--- config.mk ---
export PLATFORM = asap7
export DESIGN_NAME = led_fader
export DESIGN_NICKNAME = d
export VERILOG_FILES = /design/src/rtl/led_fader.sv
export SDC_FILE = /design/constraint.sdc
export NUM_CORES = 1
export LEC_CHECK = 0
export BUFFER_PORTS_ARGS = -buffer_cell BUFx3_ASAP7_75t_R
export CORE_MARGIN = 2
export CORE_UTILIZATION = 25
export CORNER = BC
export CTS_BUF_LIST = BUFx8_ASAP7_75t_R
export DETAILED_ROUTE_END_ITERATION = 10
export HOLD_SLACK_MARGIN = 15.0
export SLEW_MARGIN = 20
export SYNTH_ARGS = -nofsm -noshare
export SYNTH_HDL_FRONTEND = slang
export SYNTH_SLANG_ARGS = --single-unit
--- constraint.sdc ---
# times in ps, capacitances in fF
create_clock -name clk -period 320 [get_ports clk]
set_input_delay 16 -clock clk [delete_from_list [all_inputs] [get_ports clk]]
set_output_delay 16 -clock clk [all_outputs]
set_load 1 [all_outputs]
--- src/rtl/led_fader.sv ---
// led_fader: ramps each LED channel toward its on/off target one step per prescaler tick, PWM drive.
// Latency: level updates the cycle after step_tick; out/settled one register stage after level. No backpressure.
// Optional macro LED_FADER_GAMMA_EN selects a quadratic duty curve (level*level, upper half).
module led_fader #(
    parameter int CHANNELS  = 4,
    parameter int PWM_WIDTH = 8,
    parameter int DIV_WIDTH = 32,
    parameter int STEP_DIV  = 100_000
) (
    input  logic                clk,
    input  logic                rst,
    input  logic [CHANNELS-1:0] in,
    output logic [CHANNELS-1:0] out,
    output logic                settled
);

    localparam logic [PWM_WIDTH-1:0] MAX       = '1;
    localparam logic [DIV_WIDTH-1:0] STEP_LAST = DIV_WIDTH'(STEP_DIV - 1);

    logic [PWM_WIDTH-1:0] pwm_cnt_q, pwm_cnt_d;
    logic [DIV_WIDTH-1:0] step_cnt_q, step_cnt_d;
    logic [PWM_WIDTH-1:0] level_q [CHANNELS];
    logic [PWM_WIDTH-1:0] level_d [CHANNELS];
    logic [PWM_WIDTH-1:0] duty    [CHANNELS];
    logic [CHANNELS-1:0]  out_q, out_d;
    logic                 settled_q, settled_d;
    logic                 step_tick;

`ifdef LED_FADER_GAMMA_EN
    logic [2*PWM_WIDTH-1:0] prod [CHANNELS];
`endif

    always_comb begin
        pwm_cnt_d  = pwm_cnt_q + 1'b1;
        step_tick  = (step_cnt_q == STEP_LAST);
        step_cnt_d = step_tick ? '0 : step_cnt_q + 1'b1;
        settled_d  = 1'b1;
        out_d      = '0;
        for (int i = 0; i < CHANNELS; i++) begin
            level_d[i] = level_q[i];
            if (step_tick) begin
                if (in[i] && level_q[i] != MAX)
                    level_d[i] = level_q[i] + 1'b1;
                else if (!in[i] && level_q[i] != '0)
                    level_d[i] = level_q[i] - 1'b1;
            end
`ifdef LED_FADER_GAMMA_EN
            prod[i] = (2*PWM_WIDTH)'(level_q[i]) * (2*PWM_WIDTH)'(level_q[i]);
            duty[i] = PWM_WIDTH'(prod[i] >> PWM_WIDTH);
`else
            duty[i] = level_q[i];
`endif
            // Full-on is forced so MAX never shows the one-cycle gap of duty > pwm_cnt.
            out_d[i]  = (level_q[i] == MAX) | (duty[i] > pwm_cnt_q);
            settled_d = settled_d & (in[i] ? (level_q[i] == MAX) : (level_q[i] == '0));
        end
    end

    always_ff @(posedge clk) begin
        if (rst) begin
            pwm_cnt_q  <= '0;
            step_cnt_q <= '0;
            out_q      <= '0;
            settled_q  <= 1'b0;
            for (int i = 0; i < CHANNELS; i++) level_q[i] <= '0;
        end else begin
            pwm_cnt_q  <= pwm_cnt_d;
            step_cnt_q <= step_cnt_d;
            out_q      <= out_d;
            settled_q  <= settled_d;
            for (int i = 0; i < CHANNELS; i++) level_q[i] <= level_d[i];
        end
    end

    assign out     = out_q;
    assign settled = settled_q;

endmodule
# After elaboration in Yosys (flattened, before gate mapping)
# Memory sizes are Yosys's and may differ from the RTL's.
# Cells that the tools add are included.
# totals
ff_bits	45
ramBits	32
input_bits	6
output_inout_bits	5
word_cells	83
memories	1
# classes
addsub	10
magnitude_cmp	4
n_eq_ne	9
mux	23
bitwise_logic	11
n_reduce_logical	21
# memory_table
memory	depth	width	read_ports	rd_clocked_by_memory_dff	write_ports	line	source
level_q	4	8	4	0	4	22	logic [PWM_WIDTH-1:0] level_q [CHANNELS];
# ops
operator	n
$mux 8	16
$add 8x1->8 const B	5
$add 32x1->32 const B	1
$eq 32x17->1 const B	1
$eq 8x8->1 const B	4
$gt 8x8->1	4
$logic_not 8->1	4
$ne 8x8->1 const B	4
$reduce_bool 8->1	4
$sub 8x1->8 const B	4
$logic_and 1x1->1	8
$or 1x1->1	8
$mux 1	7
$logic_not 1->1	4
$and 1x1->1	3
$reduce_or 2->1	1

# Logic depth before layout (Yosys ltp)
# depth
word_depth	6
depth_mapped	11
ltp_nobuf	10

# Worst setup path after synthesis
# OpenSTA, ideal clock, no wires.
# synth_timing
path_kind	flip-flop to flip-flop
start	mem level_q[3][6]
end	mem level_q[3][6]
setup_time_ps	15.3
arrival_time_ps	277.9
t_required_ps	304.7
path_slack_ps	26.8
path_stages_with_launch	12
n_path_buf	1
period_less_slack_ps	293.2
cell_sequence	DFFHQNx1 > BUFx2 > OR5x1 > OA21x2 > INVx1 > FAx1 > OR4x1 > OA211x2 > OA21x2 > XNOR2x2 > OR3x1 > AND3x1
# synth_rtl
element	line
from (decl)	22

==> metrics.md <==
| Metric | Value |
|---|---|
| Critical path's top delay family | `simple AND/OR/NAND/NOR gates` |
| Post-synthesis sequential area ratio | `31.4%` |
| Gate Count Post-Synth | `582` |
| First-pass GRT wire length | `2180 um` |
| Chip height | `20.9 um` |
| Die width | `20.9 um` |
| Antenna diode instance count | `0` |
| Final Skew | `2.27 ps` |
| Synth Cell Area | `71.5 um^2` |
| Vias in the first global route | `4692` |
| Clock-pin slew on the worst setup and hold paths | `12 ps` |
| Synth cell types | `36` |
| Share of layout cells above drive strength 1 | `32.6%` |
| Maxcap violations | `0` |
| Synth warnings | `1` |
| ANT nets after route | `0` |
| Worst EP arrival | `321 ps` |
| # setup viols final | `0` |
| Reg-to-Reg Start | `level_q[3][0]` |
| Hold EP | `out[2]` |
| Most frequent cells in the layout | `DFFHQNx1 (77), INVx1 (59), AND3x1 (54)` |
| CTS-repair resized insts | `0` |
| Avg Cell Area, Syn | `0.123 um^2` |
| P per Cell Area | `8990 nW/um^2` |
| M3 WL | `637 um` |
| Area leader, netlist | `DFFHQNx1` |
| Total die area | `437 um^2` |
| Total grt overflow | `0` |
| Buffers on Ports | `10` |
| Pre-antenna DRT Iters | `4` |
| Wirelength per Cell | `1.80 um` |
| H-Tree Depth | `3` |
| Wl on M2 | `571 um` |
| Worst stage delay on the critical path | `47 ps` |
| Via Count | `5068` |
| Post-route setup TNS | `0 ps` |
| Hold slack | `15.3 ps` |
| Total GRT Usage | `3.71%` |
| Leakage | `54.1 nW` |
| Max Freq | `3480 MHz` |
| Worst setup SP type | `register` |
| Routed wl M4 | `85 um` |
| Iteration-0 DRC Markers | `121` |
| CTS buffer count | `9` |
| Worst R2R End | `level_q[3][6]` |
| Hold Fails Final Rpt | `0` |
| Worst Path Buf+Inv | `1` |
| Maximum VDD drop | `0.00304 V` |
| Pins Over Slew Limit | `0` |
| Status | `finished clean` |
| Post-detail-place hpwl | `939 um` |
| Crit Path Category | `reg -> reg` |
| Fin crit period | `288 ps` |
| Largest net degree at the start of global routing | `31` |
| Post-synth top area share | `31.4%` |
| Worst-margin pin slew | `125 ps` |
| Data required, critical path | `353 ps` |
| CTS tree | `done` |
| Root Driver | `BUFx8` |
| Initial Utilization | `25.4%` |
| Worst hold path class | `in -> reg` |
| Reg2Reg Depth | `10` |
| Worst skew pair latency | `41 ps` |
| RSZ-0062 raised after global routing | `false` |
| Synthesized net count | `592` |
| Ranking of synthesized cells by area | `DFFHQNx1 (31%), AND3x1 (6.6%), XNOR2x2 (6.3%)` |
| Layout net count | `609` |
| P&R area growth vs syn | `9.44%` |
| DRC | `0` |
| Routability congestion estimate from global placement | `0.530` |
| Asr flop ratio synth | `0%` |
| Top FF cell, synth | `DFFHQNx1` |
| Crit-path max FO | `5` |
| Crit-path cells | `OR3x1 > OA21x2 > INVx1 > FAx1 > OR4x1 > OA211x2 > OA21x2 > XNOR2x2 > OR3x1 > AND3x1` |
| Worst Hold Launch | `rst` |
| CTS sink cnt | `77` |
| Rows | `62` |
| Most common cell after layout, fill and taps aside | `DFFHQNx1` |
| R2R Setup Slk | `32 ps` |
| Endpoint class of the critical path | `register` |
| Max_slew headroom | `61.0%` |
| Max Root-Sink Buffers | `2` |
| Crit share post-route | `89.9%` |
| Hold Path Depth | `4` |
| Fin util | `27.8%` |
| Core area | `282 um^2` |
| Setup bufs post-CTS | `0` |
| I/O Pins | `11` |
| Slowest-stage cell, CP | `DFFHQNx1` |
| CTS Hold Buffers Added | `5` |
| Yosys reg bits | `77` |
| Routed WL | `1310 um` |
| Via density | `6.96` |
## state kept, by name, indices dropped and copies added (netlist names)
| signal | cells |
|---|---|
| level_q | 32 |
| settled | 1 |
| step_cnt_q | 32 |
| pwm_cnt_q | 8 |
| out | 4 |
## how the worst max path moves through the flow
stage	depth (start not counted)	from	end
floorplan	11	level_q[3][6]	level_q[3][6]
global placement	7	step_cnt_q[1]	step_cnt_q[20]
detailed placement	10	level_q[3][7]	level_q[3][6]
CTS	7	step_cnt_q[1]	step_cnt_q[20]
global route	10	level_q[3][7]	level_q[3][6]
finish	10	level_q[3][0]	level_q[3][6]
## power breakdown
part | switching (mW) | total (mW) | internal (mW)
Sequential | 0.00476 | 0.371 | 0.366
Combinational | 0.0243 | 0.0463 | 0.0219
Clock | 0.139 | 0.287 | 0.148
## cell families after synthesis
family	synth area share, %
adder cells (fa/ha/maj)	2.43
flip-flops	31.4
AO/OA/AOI/OAI	19.2
XOR/XNOR	7.85
buffers and inverters	7.54
AND/OR/NAND/NOR	31.6
## layer usage
layer	vias up	GRT usage [%]	share of wire, %
M1	2076	-	-
M2	2803	8.62	44
M3	173	7.44	49
M4	14	1.22	6.5
M5	2	0.690	1.3
M6	0	0	0
M7	-	0	0
## per-stage QoR
step	instance area, um^2	cells	total power [mW]	setup WS, ps
after floorplan	71.5	582	0.422	26.8
after global placement	75.8	707	0.428	31.6
after detailed placement	75.8	707	0.428	29.3
after CTS	78.3	728	0.709	32.9
after global routing	78.3	728	0.722	23.4
final	78.3	728	0.704	32.3
## cells in the mapped netlist (2+ instances only)
| library cell | n |
|---|---|
| AOI21x1 | 16 |
| OR3x4 | 2 |
| BUFx2 | 39 |
| OR5x1 | 12 |
| OR4x1 | 16 |
| XNOR2x2 | 28 |
| AND4x1 | 20 |
| MAJx2 | 7 |
| NOR2x1 | 16 |
| NAND2x1 | 37 |
| OAI22x1 | 2 |
| DFFHQNx1 | 77 |
| OA211x2 | 18 |
| OAI21x1 | 18 |
| AO32x1 | 3 |
| AND2x2 | 24 |
| OR3x1 | 30 |
| AO21x1 | 21 |
| AOI22x1 | 2 |
| INVx1 | 57 |
| AND5x1 | 7 |
| FAx1 | 4 |
| XOR2x2 | 7 |
| AND3x1 | 54 |
| NAND3x1 | 3 |
| OR2x2 | 14 |
| AO22x1 | 6 |
| AO221x1 | 4 |
| OA21x2 | 31 |
## area by class of cell
| cell class | instances | area, um^2 |
|---|---|---|
| Clock buffer | 10 | 1.75 |
| Clock inverter | 6 | 0.365 |
| Fill cell | 1250 | 204 |
| Inverter | 58 | 2.55 |
| Multi-Input combinational cell | 408 | 43.7 |
| Sequential cell | 77 | 22.5 |
| Tap cell | 124 | 3.62 |
| Timing Repair Buffer | 45 | 3.86 |
## worst reg2reg max path, stage by stage, from the launching register on
cell      delay [ps]
DFFHQNx1          47
OR3x1             36
OA21x2            29
INVx1             17
FAx1              26
OR4x1             33
OA211x2           24
OA21x2            19
XNOR2x2           21
OR3x1             12
AND3x1            18
Power figures use the tool's default switching activity.
